==> src/rtl/rpn_stack_calc.sv <==
// RPN calculator: a LIFO operand stack with a small ALU, driven by rising edges of Enter.
// Opcodes consume the top two entries and push the result; errors leave the stack untouched.
module rpn_stack_calc #(
    parameter int unsigned WIDTH = 16,
    parameter int unsigned DEPTH = 4
) (
    input  logic                         clk,
    input  logic                         reset,
    input  logic                         Enter,
    input  logic                         IsOp,
    input  logic [WIDTH-1:0]             DataIn,
    output logic [WIDTH-1:0]             ToDisplay,
    output logic [4:0]                   Flags,
    output logic [2:0]                   Status,
    output logic [$clog2(DEPTH+1)-1:0]   Depth
);
    localparam int unsigned DW = $clog2(DEPTH + 1);
    localparam int unsigned IW = $clog2(DEPTH);
    localparam logic [DW-1:0] DepthMax = DW'(DEPTH);
    localparam logic [DW-1:0] One = DW'(1);
    localparam logic [DW-1:0] Two = DW'(2);

    typedef enum logic [2:0] {
        StEmpty   = 3'd0,
        StPartial = 3'd1,
        StFull    = 3'd2,
        StResult  = 3'd3,
        StError   = 3'd4
    } state_e;

    logic [WIDTH-1:0] stk_q [DEPTH];
    logic [WIDTH-1:0] stk_d [DEPTH];
    logic [DW-1:0]    depth_q, depth_d;
    logic [3:0]       nzcv_q, nzcv_d;
    logic             err_q, err_d;
    state_e           state_q, state_d;
    logic             enter_q;

    logic             ev;
    logic [IW-1:0]    top_idx, sec_idx, push_idx;
    logic [WIDTH-1:0] a, b, res;
    logic [WIDTH:0]   sum, diff;
    logic             c_flag, v_flag, fail;

    function automatic state_e level_state(input logic [DW-1:0] d);
        if (d == '0) begin
            return StEmpty;
        end else if (d == DepthMax) begin
            return StFull;
        end
        return StPartial;
    endfunction

    assign ev       = Enter & ~enter_q;
    // Entry i holds the (i+1)-th pushed value, so the top lives at depth-1.
    assign top_idx  = IW'(depth_q - One);
    assign sec_idx  = IW'(depth_q - Two);
    assign push_idx = IW'(depth_q);
    assign a        = stk_q[sec_idx];
    assign b        = stk_q[top_idx];
    assign sum      = {1'b0, a} + {1'b0, b};
    assign diff     = {1'b0, a} - {1'b0, b};

    always_comb begin
        stk_d   = stk_q;
        depth_d = depth_q;
        nzcv_d  = nzcv_q;
        err_d   = err_q;
        state_d = state_q;
        res     = '0;
        c_flag  = 1'b0;
        v_flag  = 1'b0;
        fail    = 1'b0;
        if (ev) begin
            if (state_q == StError) begin
                // Acknowledge only: inputs are ignored for this event.
                err_d   = 1'b0;
                state_d = level_state(depth_q);
            end else begin
                if (!IsOp) begin
                    if (depth_q == DepthMax) begin
                        fail = 1'b1;
                    end else begin
                        stk_d[push_idx] = DataIn;
                        depth_d         = depth_q + One;
                        state_d         = level_state(depth_d);
                    end
                end else begin
                    case (DataIn[2:0])
                        3'd5: begin
                            if (depth_q == '0 || depth_q == DepthMax) begin
                                fail = 1'b1;
                            end else begin
                                stk_d[push_idx] = b;
                                depth_d         = depth_q + One;
                                state_d         = level_state(depth_d);
                            end
                        end
                        3'd6: begin
                            if (depth_q == '0) begin
                                fail = 1'b1;
                            end else begin
                                depth_d = depth_q - One;
                                state_d = level_state(depth_d);
                            end
                        end
                        3'd7: begin
                            if (depth_q < Two) begin
                                fail = 1'b1;
                            end else begin
                                stk_d[sec_idx] = b;
                                stk_d[top_idx] = a;
                                state_d        = level_state(depth_q);
                            end
                        end
                        default: begin
                            if (depth_q < Two) begin
                                fail = 1'b1;
                            end else begin
                                case (DataIn[2:0])
                                    3'd0: begin
                                        res    = sum[WIDTH-1:0];
                                        c_flag = sum[WIDTH];
                                        v_flag = (a[WIDTH-1] == b[WIDTH-1]) &&
                                                 (res[WIDTH-1] != a[WIDTH-1]);
                                    end
                                    3'd1: begin
                                        res    = diff[WIDTH-1:0];
                                        c_flag = diff[WIDTH];
                                        v_flag = (a[WIDTH-1] != b[WIDTH-1]) &&
                                                 (res[WIDTH-1] != a[WIDTH-1]);
                                    end
                                    3'd2:    res = a & b;
                                    3'd3:    res = a | b;
                                    default: res = a ^ b;
                                endcase
                                stk_d[sec_idx] = res;
                                depth_d        = depth_q - One;
                                nzcv_d         = {res[WIDTH-1], res == '0, c_flag, v_flag};
                                state_d        = StResult;
                            end
                        end
                    endcase
                end
                // Failing branches touch nothing, so only ERR and state need setting.
                if (fail) begin
                    err_d   = 1'b1;
                    state_d = StError;
                end else begin
                    err_d = 1'b0;
                end
            end
        end
    end

    always_ff @(posedge clk) begin
        if (reset) begin
            stk_q   <= '{default: '0};
            depth_q <= '0;
            nzcv_q  <= '0;
            err_q   <= 1'b0;
            state_q <= StEmpty;
            enter_q <= 1'b1;
        end else begin
            stk_q   <= stk_d;
            depth_q <= depth_d;
            nzcv_q  <= nzcv_d;
            err_q   <= err_d;
            state_q <= state_d;
            enter_q <= Enter;
        end
    end

    assign ToDisplay = (depth_q == '0) ? '0 : b;
    assign Flags     = {err_q, nzcv_q};
    assign Status    = state_q;
    assign Depth     = depth_q;

endmodule

==> config.mk <==
export PLATFORM = ihp-sg13g2
export DESIGN_NAME = rpn_stack_calc
export DESIGN_NICKNAME = d
export VERILOG_FILES = /design/src/rtl/rpn_stack_calc.sv
export SDC_FILE = /design/constraint.sdc
export NUM_CORES = 1
export LEC_CHECK = 0
export BUFFER_PORTS_ARGS = -buffer_cell sg13g2_buf_2
export CORE_MARGIN = 25
export CORE_UTILIZATION = 45
export DETAILED_ROUTE_END_ITERATION = 8
export HOLD_SLACK_MARGIN = 0.06
export SETUP_SLACK_MARGIN = 0.3
export SLEW_MARGIN = 10
export SYNTH_ARGS = -nofsm -noshare
export SYNTH_HDL_FRONTEND = slang
export SYNTH_SLANG_ARGS = --single-unit
==> constraint.sdc <==
create_clock -name clk -period 4.6 [get_ports clk]
set_clock_uncertainty 0.1 [all_clocks]
set_input_delay 0.23 -clock clk [delete_from_list [all_inputs] [get_ports clk]]
set_output_delay 0.23 -clock clk [all_outputs]
set_load 0.01 [all_outputs]
# After elaboration in Yosys (flattened, before gate mapping)
# Cells that the tools add are included.
word_totals:
  regBits: 76
  latch_bits: 0
  mem_bits_rw: 0
  mem_bits_ro: 0
  inputBits: 20
  output_inout_bits: 27
  elab_cells: 169
  n_memories: 0
op_classes:
  add_sub_neg: 5
  multipliers: 0
  div: 0
  order_cmp: 7
  n_eq_ne: 27
  shift: 0
  mux: 94
  bitwise_logic: 11
  reduce_logical: 16
ops:
  columns: ["operator", "n"]
  rows:
  - ["bitwise mux 64 bit", 5]
  - ["2-to-1 mux 64 bit", 5]
  - ["2-to-1 mux 16 bit", 13]
  - ["one-hot mux 64 bit (3 select lines)", 1]
  - ["demux 16 bit (select 2 bit)", 3]
  - ["2-to-1 mux 3 bit", 24]
  - ["binary-select mux 16 bit (select 2 bit)", 2]
  - ["one-hot mux 16 bit (4 select lines)", 1]
  - ["2-to-1 mux 1 bit", 35]
  - ["== test 3 bit, second input constant", 7]
  - ["one-hot mux 3 bit (3 select lines)", 2]
  - ["adder 16 x 16 -> 17 bit", 1]
  - ["subtractor 16 x 16 -> 17 bit", 1]
  - ["AND 16 bit", 1]
  - ["logical NOT 16 bit", 1]
  - ["bitwise OR 16 bit", 1]
  - ["bitwise XOR 16 bit", 1]
  - ["inequality test 5 bit, second input constant", 3]
  - ["AND reduction 7 bit", 2]
  - ["logical NOT 3 bit", 4]
  - ["greater-or-equal comparator 3 bit, second input constant", 3]
  - ["< comparator 3 x 1 -> 1 bit, second input constant", 3]
  - ["inequality test 3 bit, second input constant", 3]
  - ["inverter 2 -> 3 bit", 3]
  - ["other kinds (21)", 35]

# Depth between registers and ports, before layout
# Gate-level depths: netlist of run 1.
logic_depth:
  word_depth: 16
  depth_mapped: 21
  ltp_nobuf: 13

# Least setup slack after synthesis of run 1
# OpenSTA, ideal clock, no wires.
synth_path:
  path_type: "register -> register"
  start: "register depth_q[1] (netlist: Depth[1])"
  end: "register nzcv_q[2]"
  setup_ns: 0.117
  arrival_time_ns: 2.295
  required_ns: 4.383
  path_slack_ns: 2.089
  path_stages_with_launch: 19
  n_path_buf: 5
  period_less_slack_ns: 2.511
  cell_sequence: "dfrbpq_1 buf_16 buf_16 and2_1 a221oi_1 a221oi_1 or3_2 a221oi_1 nor3_2 a22oi_1 buf_8 and3_2 buf_8 mux2_1 and4_1 buf_8 nand3_1 nor4_2 a21o_1"
synth_via:
  elab_chain_len: 13
  elab_cells_between_ends: 25
  cone_classes: "4 x add/sub; 1 x order compare; 12 x mux; 6 x bitwise; 2 x reduce/logical"
synth_lines:
  columns: ["item", "line", "text"]
  rows:
  - ["from (decl)", "33", "logic [DW-1:0] depth_q, depth_d;"]
  - ["from (signal assigned)", "166", "depth_q <= depth_d;"]
  - ["subtractor 3 x 1 -> 3 bit or subtractor 2 bit (tied branches)", null, null]
  - ["inverter 2 -> 3 bit (on tied branches)", "60, 59", null]
  - ["binary-select mux 16 bit (select 2 bit) (on tied branches)", "60, 59", null]
  - ["2-to-1 mux 16 bit (on tied branches) (2 in a row)", "60, 59", null]
  - ["subtractor 16 x 16 -> 17 bit (tied with other cells)", "62", "assign diff = {1'b0, a} - {1'b0, b};"]
  - ["one-hot mux 16 bit (4 select lines)", "120", "case (DataIn[2:0])"]
  - ["2-to-1 mux 16 bit", "117", "if (depth_q < Two) begin"]
  - ["2-to-1 mux 16 bit", "89", "case (DataIn[2:0])"]
  - ["2-to-1 mux 16 bit", "80", "if (!IsOp) begin"]
  - ["2-to-1 mux 16 bit", "75", "if (state_q == StError) begin"]
  - ["2-to-1 mux 16 bit", "74", "if (ev) begin"]
  - ["logical NOT 16 bit", "139", "nzcv_d = {res[WIDTH-1], res == '0, c_flag, v_flag};"]
  - ["to (signal assigned)", "167", "nzcv_q <= nzcv_d;"]
  - ["to (decl)", "34", "logic [3:0] nzcv_q, nzcv_d;"]
# Parallel ways exist; a longest one is shown, timed or not. The select of a mux whose other input is x is not followed.
# A chain may end at the register's enable or synchronous reset.

# Worst setup path after layout of run 1
# Same ends and word-level chain as after synthesis.

==> metrics, run 1 <==
crit path DAT=3720 ps; Synth Register Bits=75; Hold Crit Class=input pin to register; Rows=56; Antenna Cells=0; Yosys Warn Count=1; fin cells=1,827; capture point of the worst path=nzcv_q[2]$_SDFFE_PP0P_; Final Core Density=46.0%; WL Metal4=6170 microns; Tightest Pin Transition=692 ps; relative slew slack=72.4%; Synth Flop Type=dfrbpq_1; status=finished with violations; DR pass1 iterations=4; Seq/Total Area, Yosys=17.5%; Setup CP Type=register to register; failing checks=max-fanout violations; Startpoint Class=register; number of well taps=0; Finish-stage setup viols=0; sum of negative setup slack=0 ps; Max VDD drop=0.00303 V; I/O Pins=47; synthesized area=0.0210 sq mm; Required @ worst endpoint=4680 ps; Leakage=1590 nW; top cells by area, synth=dfrbpq_1 17%, o21ai_1 10%, nand2_1 6.8%; clock slew at reported path FFs=30 ps; reg2reg setup slack=960 ps; routed wl Metal3=29,600 microns; Tot GR Track Use=11.3%; vias in the first global route=12,800; count leader, synth=o21ai_1; Layout area overhead=-0.164%; initial core utilization=46.1%; vias=13,700; pin count of the biggest net entering global routing=17; Final Hold Fails=0; Mean Syn Cell Area=11.8 sq um; setup repair after global routing missed its margin=false; first-pass GRT wire length=91,500 microns; Pwr Total=1.99 mW; Bufs on Longest Clock Path=2; post-route DRC violation count=0; wl on Metal2=25,000 microns; Worst Slack Setup Final=959 ps; most frequent cells after synthesis=233 x o21ai_1, 197 x nand2_1, 184 x nor2_1, 175 x buf_1, 151 x a21oi_1; Setup WS pre-CTS=1080 ps; grt total ovfl=0; die area=0.0708 sq mm; highest clock rate=275 MHz; RR Startpoint=Depth[1]$_SDFFE_PP0P_; DR vias/cell=7.49; Design Area, Final=0.0210 sq mm; Syn Inst Count=1,787; Sink Count=75; Yosys cell types=47; antenna violations before repair=0; worst hold margin=115 ps; Yosys top cell by area=dfrbpq_1; die width=266 microns; minimum clock period=3640 ps; R2R cell count=16; final slew viol count=0; fill count=2,986; dpl hpwl=48,500 microns; chip height=266 microns; layout net count=1,844; post-cts resize count=0; Reg-to-Reg End=nzcv_q[2]$_SDFFE_PP0P_; Final Wtd Congestion=0.552; Placed Instances=1,804; max-fanout violation count=1; CTS H-tree depth=4; area of the core=0.0456 sq mm; fraction of layout cells with a size suffix above 1=5.42%; MaxCap Viol Count=0; PwrDens=94.9 mW/mm^2; critical path fanouts, max=8; Clock Tree Root=buf_8; initial DRC count=1,290; Post-Route WL=61,300 microns; Critical path origin=Depth[1]$_SDFFE_PP0P_; ANT nets after route=0; TritonCTS Buffers=17; CTS tree=built; CP Capture Type=register; Wirelength per Cell=33.6 microns; PortBufs=46; Placed Area=0.0202 sq mm; Clock Latency Late Sink=310 ps; Final period util=79.2%; Synth top area share=17.5%
-- metal layers --
layer / GRT usage, % / vias up / part of all wire, %
Metal5: 0.103 / - / 0.81
Metal4: 0.799 / 63 / 10
Metal3: 19.8 / 951 / 48
Metal2: 24.9 / 6377 / 41
Metal1: - / 6289 / -
-- power breakdown --
| part | internal (mW) | switching (mW) | total [mW] |
|---|---|---|---|
| clock network | 0.524 | 0.245 | 0.770 |
| registers | 0.895 | 0.0118 | 0.907 |
| logic | 0.104 | 0.210 | 0.314 |
-- critical path, stage by stage, from the launching register on --
cell,delay [ps]
dfrbpq_1,260
buf_1,220
buf_1,230
inv_2,140
buf_1,200
mux4_1,320
o21ai_1,140
nand2_1,110
buf_1,150
o21ai_1,120
nand4_1,290
a221oi_1,440
nor2_1,180
nor2_2,100
mux2_1,120
and4_2,260
a21o_1,130
-- kinds of logic (layout without fill, tap and decap cells) --
group | count (synthesis) | after routing | synth area share (%)
other | 1 | 75 | 0.0345
AOI/OAI and AO/OA | 571 | 571 | 28.0
DFF | 75 | 75 | 17.5
muxes | 65 | 65 | 8.21
buffers and inverters | 355 | 321 | 16.6
xor gates and xnor gates | 20 | 20 | 1.38
and+or+nand+nor | 700 | 700 | 28.3
-- repair_timing --
item / in CTS / in global routing
setup buffers: 0 / 0
endpoints found under the hold margin: 1 / 0
hold buffers: 1 / 0
-- layout make-up --
cell class / instances / area [sq um] / area share (%)
sequential: 75 / 3670 / 17.5
timing repair buffer: 226 / 1730 / 8.27
tie: 75 / 544 / 2.59
clock buffer: 17 / 749 / 3.57
multi-input combinational: 1356 / 13800 / 66.0
clock inverter: 5 / 27.2 / 0.130
inverter: 73 / 406 / 1.94
-- registers in the layout (all words and copies together), names as in the netlist --
| name | flops |
|---|---|
| enter_q | 1 |
| Depth | 3 |
| stk_q | 64 |
| err_q | 1 |
| nzcv_q | 4 |
| Status | 2 |
-- layout by cell type, fill, tap and decap left out, drive strengths merged --
cell type / synthesis / layout
a221oi: 90 / 90
a22oi: 75 / 75
and3: 7 / 7
nor2b: 38 / 38
or4: 4 / 4
dfrbpq: 75 / 75
nor4: 21 / 21
o21ai: 233 / 233
xor2: 7 / 7
a21oi: 154 / 154
and4: 4 / 4
xnor2: 13 / 13
mux4: 27 / 27
nand3b: 4 / 4
buf: 282 / 242
nand3: 43 / 43
nor3: 51 / 51
nor2: 188 / 188
dlygate4sd3: 0 / 1
a21o: 19 / 19
tiehi: 1 / 75
nand2b: 47 / 47
and2: 46 / 46
mux2: 38 / 38
nand2: 201 / 201
or3: 12 / 12
nand4: 11 / 11
inv: 73 / 78
or2: 23 / 23
-- worst min path at each step --
stage | startpoint | end | slack (ps) | depth (start not counted)
floorplan | nzcv_q[1]$_SDFFE_PP0P_ | nzcv_q[1]$_SDFFE_PP0P_ | 210 | 2
global placement | nzcv_q[1]$_SDFFE_PP0P_ | nzcv_q[1]$_SDFFE_PP0P_ | 210 | 2
detailed placement | nzcv_q[1]$_SDFFE_PP0P_ | nzcv_q[1]$_SDFFE_PP0P_ | 210 | 2
CTS | DataIn[6] | stk_q[6]$_SDFFE_PP0P_ | 100 | 4
global route | DataIn[6] | stk_q[6]$_SDFFE_PP0P_ | 90 | 4
finish | DataIn[6] | stk_q[6]$_SDFFE_PP0P_ | 110 | 4
Note: power is estimated with default switching activity, not from simulation.
==> run 2, diff against run 1 <==
==> constraint.sdc (replaced) <==
create_clock -name clk -period 3.6 [get_ports clk]
set_clock_uncertainty 0.1 [all_clocks]
set_input_delay 0.18 -clock clk [delete_from_list [all_inputs] [get_ports clk]]
set_output_delay 0.18 -clock clk [all_outputs]
set_load 0.01 [all_outputs]
==> run 2 against run 1 <==
Net effect:
- the flow still finishes with violations (max-fanout violations)
- sequential power up 28%
- core utilization up 0.69 points
- design area up 1.5%
- critical path depth up 1
- via count up 1.1%
- largest cell class unchanged
- largest power group unchanged
==> metrics, run 2 (synthesis results as in run 1) <==
WL Metal4=5800 microns (was 6170 microns); Final period util=88.0% (was 79.2%); first-pass GRT wire length=91,500 microns (about the same); number of well taps=0 (unchanged); Setup WS pre-CTS=377 ps (was 1080 ps); Max VDD drop=0.00752 V (was 0.00303 V); Startpoint Class=register (unchanged); Leakage=1580 nW (was 1590 nW); Hold Crit Class=input pin to register (unchanged); Final Core Density=46.7% (was 46.0%); Final Hold Fails=0 (unchanged); status=finished with violations (unchanged); ANT nets after route=0 (unchanged); clock slew at reported path FFs=30 ps (about the same); Final Wtd Congestion=0.570 (was 0.552); highest metal used=Metal5 (unchanged); Pwr Total=2.56 mW (was 1.99 mW); Worst Slack Setup Final=432 ps (was 959 ps); wl on Metal2=25,700 microns (was 25,000 microns); I/O Pins=47 (unchanged); Setup CP Type=register to register (unchanged); CP Capture Type=register (unchanged); max-fanout violation count=1 (unchanged); Design Area, Final=0.0213 sq mm (was 0.0210 sq mm); Placed Area=0.0203 sq mm (was 0.0202 sq mm); final slew viol count=0 (unchanged); fin cells=1,860 (was 1,827); Wirelength per Cell=33.3 microns (was 33.6 microns); failing checks=max-fanout violations (unchanged); setup repair after global routing missed its margin=true (was false); Required @ worst endpoint=3670 ps (was 4680 ps); Bufs on Longest Clock Path=2 (unchanged); crit path DAT=3240 ps (was 3720 ps); worst hold margin=97.2 ps (was 115 ps); fraction of layout cells with a size suffix above 1=6.18% (was 5.42%); Tot GR Track Use=11.3% (about the same); minimum clock period=3170 ps (was 3640 ps); relative slew slack=76.3% (was 72.4%); CTS tree=built (unchanged); initial core utilization=46.1% (unchanged); layout net count=1,877 (was 1,844); Placed Instances=1,817 (was 1,804); MaxCap Viol Count=0 (unchanged); Rows=56 (unchanged); Sink Count=75 (unchanged); Tightest Pin Transition=594 ps (was 692 ps); Layout area overhead=1.33% (was -0.164%); TritonCTS Buffers=17 (unchanged); antenna violations before repair=0 (unchanged); grt total ovfl=0 (unchanged); CTS H-tree depth=4 (unchanged); sum of negative setup slack=0 ps (unchanged); Clock Tree Root=buf_8 (unchanged); DR vias/cell=7.44 (was 7.49); chip height=266 microns (unchanged); area of the core=0.0456 sq mm (unchanged); PortBufs=46 (unchanged); vias=13,800 (was 13,700); vias in the first global route=12,700 (was 12,800); Antenna Cells=0 (unchanged); Finish-stage setup viols=0 (unchanged); Biggest register=stk_q (unchanged); leading cell type in the layout, fill and taps excluded=o21ai_1 (unchanged); fill count=2,923 (was 2,986); critical path fanouts, max=8 (unchanged); commonest cells after routing, fill and taps aside=233 x o21ai_1, 197 x nand2_1, 197 x buf_1 (was 233 x o21ai_1, 197 x nand2_1, 184 x nor2_1); dpl hpwl=48,900 microns (was 48,500 microns); pin count of the biggest net entering global routing=17 (unchanged); highest clock rate=316 MHz (was 275 MHz); Clock Latency Late Sink=320 ps (was 310 ps); die width=266 microns (unchanged); DR pass1 iterations=5 (was 4); die area=0.0708 sq mm (unchanged); initial DRC count=1,314 (was 1,290); PwrDens=120 mW/mm^2 (was 94.9 mW/mm^2); Post-Route WL=62,000 microns (was 61,300 microns); max FFs per register=64 (unchanged); post-route DRC violation count=0 (unchanged); routed wl Metal3=29,800 microns (was 29,600 microns)
==> run 2: worst paths after layout <==
kind / to / startpoint / slack, ps / cells after the start
max: stk_q[10]$_SDFFE_PP0P_ / Depth[0]$_SDFFE_PP0P_ / 430 / 17
min: stk_q[7]$_SDFFE_PP0P_ / DataIn[7] / 100 / 4
max reg2reg: stk_q[10]$_SDFFE_PP0P_ / Depth[0]$_SDFFE_PP0P_ / 430 / 17
min reg2reg: nzcv_q[1]$_SDFFE_PP0P_ / nzcv_q[1]$_SDFFE_PP0P_ / 210 / 2
==> run 2: what timing repair did <==
action	4_1_cts	5_1_grt
hold buffers	3	0
endpoints found under the hold margin	3	0
gates resized for setup	0	8
endpoints found under the setup margin	0	36
setup buffers	0	18
==> run 2: power breakdown <==
group / switching (mW) / internal (mW)
Clock: 0.312 / 0.670
Sequential: 0.0145 / 1.14
Combinational: 0.273 / 0.141
==> run 2: cell type report <==
class	instances	area (sq um)	area share, %
flip-flops and latches	75	3670	17.3
repair buffers	259	2030	9.55
clock inverters	5	27.2	0.128
multi-input cells	1356	13900	65.1
tie cells	75	544	2.56
clock buffers	17	749	3.52
inverters	73	406	1.91
==> run 2: metal layers <==
metal | global-route usage [%] | up-vias
Metal1 | - | 6353
Metal2 | 25.4 | 6401
Metal3 | 19.8 | 999
Metal4 | 0.541 | 82
Metal5 | 0.0393 | -
==> run 2: worst max-delay path, stage by stage (launching register included) <==
cell,delay [ps]
dfrbpq_1,310
buf_1,210
buf_1,190
nor2_1,100
o21ai_1,50
and4_1,290
and2_1,140
a221oi_1,140
o21ai_1,170
nand3_1,270
buf_1,140
and3_2,110
nand2_1,40
nand4_1,210
buf_1,190
o21ai_1,140
nand3_1,110
a21oi_1,100
